==> src/rtl/div_pkg.sv <==
// Shared types and constants for the sequential restoring divider.
package div_pkg;

  typedef enum logic [1:0] {
    S_IDLE  = 2'd0,
    S_RUN   = 2'd1,
    S_FIXUP = 2'd2,
    S_DONE  = 2'd3
  } div_state_e;

  // Every quotient bit is set when the divisor is zero.
  localparam logic DBZ_QUOTIENT_BIT = 1'b1;

endpackage

==> src/rtl/div_step.sv <==
// One combinational restoring-division iteration on magnitudes.
module div_step
  import div_pkg::*;
#(
  parameter int WIDTH = 32
) (
  input  logic [WIDTH-1:0] a,
  input  logic [WIDTH-1:0] q,
  input  logic [WIDTH-1:0] d,
  output logic [WIDTH-1:0] a_next,
  output logic [WIDTH-1:0] q_next
);

  logic [WIDTH:0] a_shift_s;
  logic [WIDTH:0] trial_s;

  // The partial remainder stays below d, so the shifted value and the
  // trial difference both fit in WIDTH+1 bits with a meaningful sign bit.
  assign a_shift_s = {a, q[WIDTH-1]};
  assign trial_s   = a_shift_s - {1'b0, d};
  assign a_next    = trial_s[WIDTH] ? a_shift_s[WIDTH-1:0] : trial_s[WIDTH-1:0];
  assign q_next    = {q[WIDTH-2:0], ~trial_s[WIDTH]};

endmodule

==> src/rtl/div_seq_param.sv <==
// Sequential restoring divider, one quotient bit per cycle, z = {rem, quo}.
// Signed operation is only built when DIV_SIGNED_EN is defined.
module div_seq_param
  import div_pkg::*;
#(
  parameter int WIDTH = 32
) (
  input  logic               clock,
  input  logic               reset,
  input  logic               start,
  input  logic               is_signed,
  input  logic [WIDTH-1:0]   dividend,
  input  logic [WIDTH-1:0]   divisor,
  output logic               busy,
  output logic               done,
  output logic               div_by_zero,
  output logic [2*WIDTH-1:0] z
);

  localparam int CW = $clog2(WIDTH + 1);
  localparam logic [CW-1:0] COUNT_LOAD = CW'(WIDTH);
  localparam logic [CW-1:0] COUNT_ONE  = CW'(1'b1);

  div_state_e       state_r;
  div_state_e       state_next_s;
  logic [WIDTH-1:0] a_r;
  logic [WIDTH-1:0] q_r;
  logic [WIDTH-1:0] d_r;
  logic [CW-1:0]    count_r;
  logic             dvd_neg_r;
  logic             dvs_neg_r;
  logic             dbz_pend_r;
  logic             busy_r;
  logic             done_r;
  logic             dbz_r;
  logic [2*WIDTH-1:0] z_r;

  logic             signed_mode_s;
  logic             dvs_zero_s;
  logic [WIDTH-1:0] dvd_abs_s;
  logic [WIDTH-1:0] dvs_abs_s;
  logic [WIDTH-1:0] a_next_s;
  logic [WIDTH-1:0] q_next_s;

`ifdef DIV_SIGNED_EN
  assign signed_mode_s = is_signed;
`else
  logic unused_is_signed_s;
  assign unused_is_signed_s = is_signed;
  assign signed_mode_s      = 1'b0;
`endif

  assign dvs_zero_s = (divisor == '0);
  assign dvd_abs_s  = (signed_mode_s && dividend[WIDTH-1]) ? -dividend : dividend;
  assign dvs_abs_s  = (signed_mode_s && divisor[WIDTH-1])  ? -divisor  : divisor;

  div_step #(.WIDTH(WIDTH)) u_step (
    .a      (a_r),
    .q      (q_r),
    .d      (d_r),
    .a_next (a_next_s),
    .q_next (q_next_s)
  );

  // State register.
  always_ff @(posedge clock) begin
    if (reset) begin
      state_r <= S_IDLE;
    end else begin
      state_r <= state_next_s;
    end
  end

  // Next-state decode.
  always_comb begin
    state_next_s = state_r;
    case (state_r)
      S_IDLE: begin
        if (start) begin
          if (dvs_zero_s) begin
            state_next_s = S_DONE;
          end else begin
            state_next_s = S_RUN;
          end
        end else begin
          state_next_s = S_IDLE;
        end
      end
      S_RUN: begin
        if (count_r <= COUNT_ONE) begin
          state_next_s = S_FIXUP;
        end else begin
          state_next_s = S_RUN;
        end
      end
      S_FIXUP: state_next_s = S_DONE;
      S_DONE:  state_next_s = S_IDLE;
      default: state_next_s = S_IDLE;
    endcase
  end

  // Datapath and registered outputs; results publish on leaving DONE.
  always_ff @(posedge clock) begin
    if (reset) begin
      a_r        <= '0;
      q_r        <= '0;
      d_r        <= '0;
      count_r    <= '0;
      dvd_neg_r  <= 1'b0;
      dvs_neg_r  <= 1'b0;
      dbz_pend_r <= 1'b0;
      busy_r     <= 1'b0;
      done_r     <= 1'b0;
      dbz_r      <= 1'b0;
      z_r        <= '0;
    end else begin
      busy_r <= (state_next_s != S_IDLE);
      done_r <= 1'b0;
      case (state_r)
        S_IDLE: begin
          if (start) begin
            dvd_neg_r  <= signed_mode_s & dividend[WIDTH-1];
            dvs_neg_r  <= signed_mode_s & divisor[WIDTH-1];
            d_r        <= dvs_abs_s;
            count_r    <= COUNT_LOAD;
            dbz_pend_r <= dvs_zero_s;
            if (dvs_zero_s) begin
              a_r <= dividend;
              q_r <= {WIDTH{DBZ_QUOTIENT_BIT}};
            end else begin
              a_r <= '0;
              q_r <= dvd_abs_s;
            end
          end
        end
        S_RUN: begin
          a_r     <= a_next_s;
          q_r     <= q_next_s;
          count_r <= count_r - COUNT_ONE;
        end
        S_FIXUP: begin
          // Truncating division: quotient sign from both operands,
          // remainder sign follows the dividend.
          q_r <= (dvd_neg_r ^ dvs_neg_r) ? -q_r : q_r;
          a_r <= dvd_neg_r ? -a_r : a_r;
        end
        S_DONE: begin
          done_r <= 1'b1;
          dbz_r  <= dbz_pend_r;
          z_r    <= {a_r, q_r};
        end
        default: begin
          done_r <= 1'b0;
        end
      endcase
    end
  end

  assign busy        = busy_r;
  assign done        = done_r;
  assign div_by_zero = dbz_r;
  assign z           = z_r;

endmodule
==> config.mk <==
export PLATFORM = asap7
export DESIGN_NAME = div_seq_param
export DESIGN_NICKNAME = d
export VERILOG_FILES = /design/src/rtl/div_pkg.sv /design/src/rtl/div_step.sv /design/src/rtl/div_seq_param.sv
export SDC_FILE = /design/constraint.sdc
export NUM_CORES = 1
export LEC_CHECK = 0
export BUFFER_PORTS_ARGS = -buffer_cell BUFx2_ASAP7_75t_R
export CAP_MARGIN = 40
export CORE_AREA = 1.5 1.5 18.5 18.7
export CORNER = TC
export DETAILED_ROUTE_END_ITERATION = 8
export DIE_AREA = 0 0 20 20.2
export PLACE_DENSITY = 0.93
export SLEW_MARGIN = 0
export SYNTH_ARGS = -nofsm -noshare
export SYNTH_HDL_FRONTEND = slang
export SYNTH_HIERARCHICAL = 1
export SYNTH_MINIMUM_KEEP_SIZE = 0
export SYNTH_SLANG_ARGS = --single-unit
export TNS_END_PERCENT = 5
==> constraint.sdc <==
# times in ps, capacitances in fF
create_clock -name clock -period 550 [get_ports clock]
set_input_delay 27.5 -clock clock [delete_from_list [all_inputs] [get_ports clock]]
set_output_delay 27.5 -clock clock [all_outputs]
set_load 3 [all_outputs]
# After elaboration in Yosys (flattened, before gate mapping)
# Index checks and enable logic that the tools add are counted.
[totals]
regBits = 172
latchBits = 0
mem_bits_rw = 0
romBits = 0
input_bits = 68
output_inout_bits = 67
wordCells = 41
n_memories = 0
[classes]
addsub = 2
mul = 0
div = 0
n_lt_le_gt_ge = 1
n_eq_ne = 4
shift = 0
n_mux = 14
bitwise = 2
reduce_logical = 8
[op_table]
columns = ["op", "count"]
rows = [
  ["32-bit two-way mux", 5],
  ["32-bit one-hot mux with 2 select lines", 2],
  ["33-bit by 32-bit subtractor with 33-bit output", 1],
  ["32-bit zero test", 1],
  ["6-bit one-hot mux with 2 select lines", 1],
  ["2-bit one-hot mux with 4 select lines", 1],
  ["6-bit by 1-bit less-or-equal comparator with 1-bit output, second input constant", 1],
  ["2-bit two-way mux", 3],
  ["6-bit two-way mux", 1],
  ["6-bit by 1-bit subtractor with 6-bit output, second input constant", 1],
  ["2-bit equality test, second input constant", 2],
  ["2-bit AND reduction", 2],
  ["2-bit nonzero test", 2],
  ["3-bit AND reduction", 1],
  ["3-bit nonzero test", 1],
  ["2-bit by 1-bit equality test with 1-bit output, second input constant", 1],
  ["2-bit zero test", 1],
  ["2-bit != test, second input constant", 1],
  ["1-bit NOT", 2],
  ["1-bit two-way mux", 1],
]

# Depth between registers and ports, before layout
# Gate-level depths: netlist (run 1).
[logic_depth]
word_depth = 5
mapped_depth = 16

# Hierarchy
# Netlist (run 1), hierarchy kept.
[by_module_without_submodules]
columns = ["mod", "instances", "cells_each", "area_per_inst_um2"]
rows = [
  ["div_seq_param", 1, 966, 118.769],
  ["div_step", 1, 484, 52.167],
]

# Worst setup path after synthesis (run 1)
# No wires, ideal clock.
[synth_timing]
kind = "register to register"
from = "reg q_r[31]"
to = "reg a_r[28]"
setup_ps = 17.4
arrival_time_ps = 465.4
slack_ps = 67.2
path_stages_with_launch = 17
path_buffers = 2
synth_period_minus_slack_ps = 482.8
path_cell_list = "DFFHQNx1 > INVx1 > INVx1 > AND2x2 > FAx1 > MAJx2 > OA211x2 > OR3x1 > AO21x1 > BUFx3 > AOI21x1 > AND3x2 > BUFx3 > AOI211x1 > XOR2x2 > AO21x1 > OA21x2"
[synth_via]
elab_chain_cells = 3
[synth_lines]
columns = ["item", "line_no", "rtl"]
rows = [
  ["from (decl)", "div_seq_param.sv:27", "logic [WIDTH-1:0] q_r;"],
  ["from (signal assigned)", "div_seq_param.sv:129", "q_r <= {WIDTH{DBZ_QUOTIENT_BIT}};"],
  ["from (signal assigned)", "div_seq_param.sv:132", "q_r <= dvd_abs_s;"],
  ["from (signal assigned)", "div_seq_param.sv:138", "q_r <= q_next_s;"],
  ["33-bit by 32-bit subtractor with 33-bit output", "div_step.sv:20", "assign trial_s = a_shift_s - {1'b0, d};"],
  ["32-bit two-way mux", "div_step.sv:21", "assign a_next = trial_s[WIDTH] ? a_shift_s[WIDTH-1:0] : trial_s[WIDTH-1:0];"],
  ["named net a_next_s[28]", "div_seq_param.sv:42", "logic [WIDTH-1:0] a_next_s;"],
  ["32-bit one-hot mux with 2 select lines", "div_seq_param.sv:119", "case (state_r)"],
  ["to (signal assigned)", "div_seq_param.sv:128", "a_r <= dividend;"],
  ["to (signal assigned)", "div_seq_param.sv:137", "a_r <= a_next_s;"],
  ["to (signal assigned)", "div_seq_param.sv:145", "a_r <= dvd_neg_r ? -a_r : a_r;"],
  ["to (decl)", "div_seq_param.sv:26", "logic [WIDTH-1:0] a_r;"],
]
# The timed path passes the listed nets, and every way through them passes these cells.
# A chain may end at the register's enable or synchronous reset.

# Final worst setup path (run 1)
[layout_timing]
from = "reg q_r[31]"
to = "reg a_r[29]"
# The elaborated chain is that of the path after synthesis.

==> reports/metrics.yaml, run 1 <==
synth_cells: 1450
crit_fanout: 14
first_pass_iters: 4
drt_iter0_markers: 528
start_util: 0.593
viasPerCell: 8.02
fin_cells: 1717
hold_path_depth: 4
pin_count: 135
worst_clock_skew_ps: 11.1
route.final.wire_length_um: 3900
finalSetupViolations: 0
final_common_cell: "BUFx2"
hp-class: "in -> reg"
hpwl_um: 2730
cts_buffers: 17
cts_tree: "done"
grt_pass1_wl_um: 5990
min_period_ps: 525
syn_avg_cell_area_um2: 0.118
yosys_warnings: 33
hold_viol: 0
gp_congestion: 0.637
worst_slew_pin_slew_ps: 270
clock_latency_ps: 92
worst-setup-path-type: "reg -> reg"
drc: 0
worstPathRequired_ps: 624
antenna_cells: 0
synth_nets: 1519
port_buffers: 133
grt_start_max_net_pins: 100
fp.dieH_um: 20.2
clockBufferDepth: 2
cts_sinks: 172
grtUsageTotal: 0.111
post_drt_wl_per_cell_um: 2.27
max_slew_margin: 0.157
synth_area_um2: 171
reg2reg_depth: 14
synth_cell_types: 45
die_w_um: 20
worst_slack_ps: 24.5
synthArstFlopShare: 0
fin_setup_tns_ps: 0
nFillCells: 1302
ant_nets: 0
syn_to_final_growth_pct: 10.9
ys_seq_area_frac: 0.293
dpl_cell_area_um2: 175
ir_drop_mv: 3.77
p_leak_nw: 169
power_density_nw_per_um2: 9750
vias: 13800
ctsResizeCount: 0
dieArea_um2: 404
start_kind: "register"
clock.fmax_ghz: 1.90
rsz0062_at_grt: "false"
coreArea_um2: 288
cts-root-buf: "BUFx4"
status: "finished, final reports clean"
final_cell_area_um2: 190
period_share: 0.955
critical_path_arrival_ps: 599
synthFlopType: "DFFHQNx1"
maxCapViolCount: 0
grt_pass1_vias: 12300
h-tree-depth: 4
clk_pin_slew_ps: 20
end_kind: "register"
most-common-layout-cells: "234 x BUFx2, 213 x INVx1, 171 x DFFHQNx1, 144 x OA211x2, 120 x OA21x2"
place_ws_ps: 41.9
fin_nets: 1647
drv_slew: 0
core.rowCount: 63
grt.overflow.total: 0
placed_cells: 1584
layout-drive-gt1-share: 0.466
ys_ff_latch: 172
[what timing repair did]
item | 4_1_cts | 5_1_grt
setup buffers | 0 | 0
hold buffers | 100 | 0
endpoints found under the hold margin | 69 | 0
[through the flow]
step	hold WS, ps	utilization	total power, mW
final	1.79	0.657	1.85
after global routing	0.528	0.657	1.89
after CTS	2.01	0.656	1.83
after detailed placement	52.8	0.607	1.47
after global placement	51.5	0.607	1.46
after floorplan	46.9	-	1.40
[logic make-up after synthesis]
family | after synthesis | share of synthesized area
AOI/OAI and AO/OA | 396 | 0.260
xor gates and xnor gates | 81 | 0.0776
adders and majority gates | 24 | 0.0189
buffers and inverters | 357 | 0.120
DFF | 172 | 0.293
and+or+nand+nor | 420 | 0.230
[per-layer routing]
layer	routed length, µm	vias to the layer above	track usage
M7	4	-	0.00125
M6	1	2	0
M5	125	4	0.0270
M4	455	153	0.0268
M3	2020	1196	0.242
M2	1300	7198	0.240
M1	-	5218	-
[state kept, by name, indices dropped and copies added (netlist names), 2 cells and up]
signal,cells
q_r,32
d_r,32
a_r,32
state_r,2
count_r,6
z,64
[cell type report]
class / count / area [µm²] / share of cell area
clock inverter: 11 / 2.55 / 0.0135
inverter: 216 / 9.52 / 0.0502
sequential: 172 / 50.2 / 0.265
clock buffer: 21 / 4.43 / 0.0234
tap: 126 / 3.67 / 0.0194
timing repair buffer: 250 / 18.9 / 0.0999
multi-input combinational: 921 / 100 / 0.529
[power by group]
group	switching (mW)	internal [mW]
registers	0.0389	0.459
logic	0.475	0.523
clock network	0.167	0.184
total	0.681	1.17
[cell usage after synthesis, drive strengths merged (5+ instances only)]
master	n	share of area
AO21	77	0.039
OR2	35	0.018
XNOR2	78	0.075
NOR2	13	0.0067
BUF	141	0.065
NAND3	5	0.0047
AOI211	7	0.0072
NAND2	83	0.042
OR3	61	0.031
AND3	70	0.036
AOI21	9	0.0061
AND5	39	0.027
OR4	42	0.025
AND2	58	0.030
OA211	144	0.098
OAI21	5	0.0034
AO221	10	0.0085
INV	216	0.055
MAJ	23	0.018
DFFHQN	172	0.29
OA21	120	0.072
AND4	11	0.0067
[critical path, stage by stage (launching register included)]
cell	delay, ps
DFFHQNx1	59
INVx1	25
INVx1	20
AND2x2	25
FAx1	28
MAJx2	37
OA211x2	32
OR3x1	35
AO21x1	29
AOI21x1	26
AO21x1	66
AND5x1	55
OR5x1	25
AO21x1	19
OA21x2	22
[path summary, 6_finish.rpt]
path                   start          to  slack, ps
setup / recovery     q_r[31]     a_r[29]         25
hold / removal         start  state_r[1]          2
hold reg to reg   count_r[0]  count_r[0]         72
setup reg to reg     q_r[31]     a_r[29]         25
No activity file was read; power rests on OpenSTA's default activity.
==> run 2, diff against run 1 <==
--- a/config.mk
+++ b/config.mk
@@ -7,11 +7,14 @@
 export LEC_CHECK = 0
 export BUFFER_PORTS_ARGS = -buffer_cell BUFx2_ASAP7_75t_R
 export CAP_MARGIN = 40
-export CORE_AREA = 1.5 1.5 18.5 18.7
+export CELL_PAD_IN_SITES_DETAIL_PLACEMENT = 2
+export CELL_PAD_IN_SITES_GLOBAL_PLACEMENT = 2
+export CORE_AREA = 1.5 1.5 22.6 22.8
 export CORNER = TC
 export DETAILED_ROUTE_END_ITERATION = 8
-export DIE_AREA = 0 0 20 20.2
-export PLACE_DENSITY = 0.93
+export DIE_AREA = 0 0 24.1 24.3
+export GPL_TIMING_DRIVEN = 0
+export PLACE_DENSITY = 0.94
 export SLEW_MARGIN = 0
 export SYNTH_ARGS = -nofsm -noshare
 export SYNTH_HDL_FRONTEND = slang
==> run 2 against run 1 <==
  * Sequential power shrank 0.8%
  * Clock power barely moved
  * Global-route usage is 0.19 points higher
  * Cell area increased by 6.2%
  * Final cell count increased by 10%
  * Via count up 8.1%
  * Worst setup slack got worse by 19 ps
  * Sequential share of layout area is 1.5 points lower
  * Die area is 45% higher
  * Routed wire length up 45%
  * Flip-flop and latch count did not move
  * Critical endpoint is now a_r[9]
  * Highest routed layer is now M5
==> reports/metrics.yaml, run 2 (same netlist as run 1, synthesis figures left out) <==
coreArea_um2: 444
crit_start: "q_r[31]"
p_seq_frac: 0.256
dpl_cell_area_um2: 185
grt_pass1_vias: 14400
whs_ps: 6.86
p_leak_nw: 183
cts_tree: "done"
route.final.wire_length_um: 5640
r2r-start: "q_r[31]"
clock_latency_ps: 91
final_util: 0.454
most-common-layout-cells: "372 x BUFx2, 214 x INVx1, 172 x DFFHQNx1, 144 x OA211x2, 120 x OA21x2"
dieArea_um2: 586
min_period_ps: 545
clock.fmax_ghz: 1.84
grt.overflow.total: 0
grt_pass1_wl_um: 8400
drt_iter0_markers: 395
nFillCells: 2925
syn_to_final_growth_pct: 17.7
rrSetupSlack_ps: 5
end_kind: "register"
worst-setup-path-type: "reg -> reg"
clockBufferDepth: 2
start_util: 0.385
swShare: 0.385
combinationalPowerShare: 0.564
final_cell_area_um2: 201
core.rowCount: 78
hp-class: "in -> reg"
fin_cells: 1893
maxCapViolCount: 0
reg2reg_depth: 16
ant_nets: 0
power_density_nw_per_um2: 9610
largest_register_ffs: 64
worstPathRequired_ps: 633
hpwl_um: 4050
layout-drive-gt1-share: 0.511
final_common_cell: "BUFx2"
grtUsageTotal: 0.113
switchingPower_mw: 0.744
status: "finished, final reports clean"
rsz0062_at_grt: "true"
viasPerCell: 7.87
vias: 14900
worst_slew_pin_slew_ps: 81.2
h-tree-depth: 4
critical_path_arrival_ps: 628
pin_count: 135
p_total_mw: 1.93
gp_congestion: 0.619
cts_sinks: 172
hold_viol: 0
max_slew_margin: 0.746
fp.dieH_um: 24.3
die_w_um: 24.1
crit_fanout: 10
cts_buffers: 17
power_frac_clock: 0.180
first_pass_iters: 5
fin_nets: 1793
finalSetupViolations: 0
clk_pin_slew_ps: 20
start_kind: "register"
grt_start_max_net_pins: 19
p_int_mw: 1.19
critPathCapture: "a_r[9]"
cts-root-buf: "BUFx4"
worst_clock_skew_ps: 6.76
antenna_cells: 0
placed_cells: 1738
drc: 0
drv_slew: 0
post_drt_wl_per_cell_um: 2.98
period_share: 0.990
rr_endpoint: "a_r[9]"
port_buffers: 132
ir_drop_mv: 2.60
## run 2: layout make-up
type / instances / area, µm² / share of cell area
Clock inverter: 13 / 2.99 / 0.0149
Tap cell: 156 / 4.55 / 0.0226
Inverter: 216 / 9.49 / 0.0472
Timing Repair Buffer: 255 / 18.6 / 0.0925
Multi-Input combinational cell: 921 / 100 / 0.499
Buffer: 141 / 11.1 / 0.0549
Clock buffer: 19 / 4.01 / 0.0199
Sequential cell: 172 / 50.2 / 0.249
## run 2: layer usage
layer,global-route usage,vias to the layer above,wire length (µm)
M1,-,5509,-
M2,0.250,8362,2110
M3,0.244,873,2890
M4,0.0225,147,454
M5,0.0301,0,183
M6,0,0,0
M7,0,-,0
## run 2: what timing repair did
action | in CTS | in global routing
hold buffers | 112 | 10
gates resized for setup | 1 | 2
hold endpoints to repair | 69 | 10
setup endpoints to repair | 13 | 29
pin swaps | 0 | 1
setup buffers | 0 | 1
## run 2: worst max-delay path, cell delays in order (launching register included)
cell and delay (ps):
DFFHQNx1 61, INVx2 20, INVx1 18, AND2x2 25, FAx1 31, MAJx2 39, OA211x2 33, OR3x1 39
AO21x1 27, BUFx3 26, AOI21x1 28, NAND3x1 28, BUFx4f 35, OA211x2 45, XOR2x1 26, AO21x1 24
OA21x2 24
## run 2: stage by stage
stage | TNS (ps) | worst slack [ps]
6_report | 0 | 5.31
5_1_grt | -3.84 | -3.84
4_1_cts | 0 | 2.19
3_5_place_dp | 0 | 3.47
3_3_place_gp | 0 | 11.4
2_1_floorplan | 0 | 67.2
## run 2: worst min path at each step
stage	from	endpoint	slack, ps	cells past startpoint
after floorplan	divisor[10]	d_r[10]	47	1
after global placement	reset	count_r[2]	53	2
after detailed placement	reset	count_r[2]	54	2
after CTS	divisor[19]	d_r[19]	0.08	4
after global routing	divisor[10]	d_r[10]	-0.2	4
final	divisor[23]	d_r[23]	7	4
## run 2: power by group through the flow
stage                     sequential, mW  clock [mW]  combinational [mW]
after floorplan                    0.500           0               0.901
after global placement             0.506           0                1.03
after detailed placement           0.507           0                1.04
after CTS                          0.494       0.348                1.07
after global routing               0.496       0.362                1.13
final                              0.494       0.349                1.09
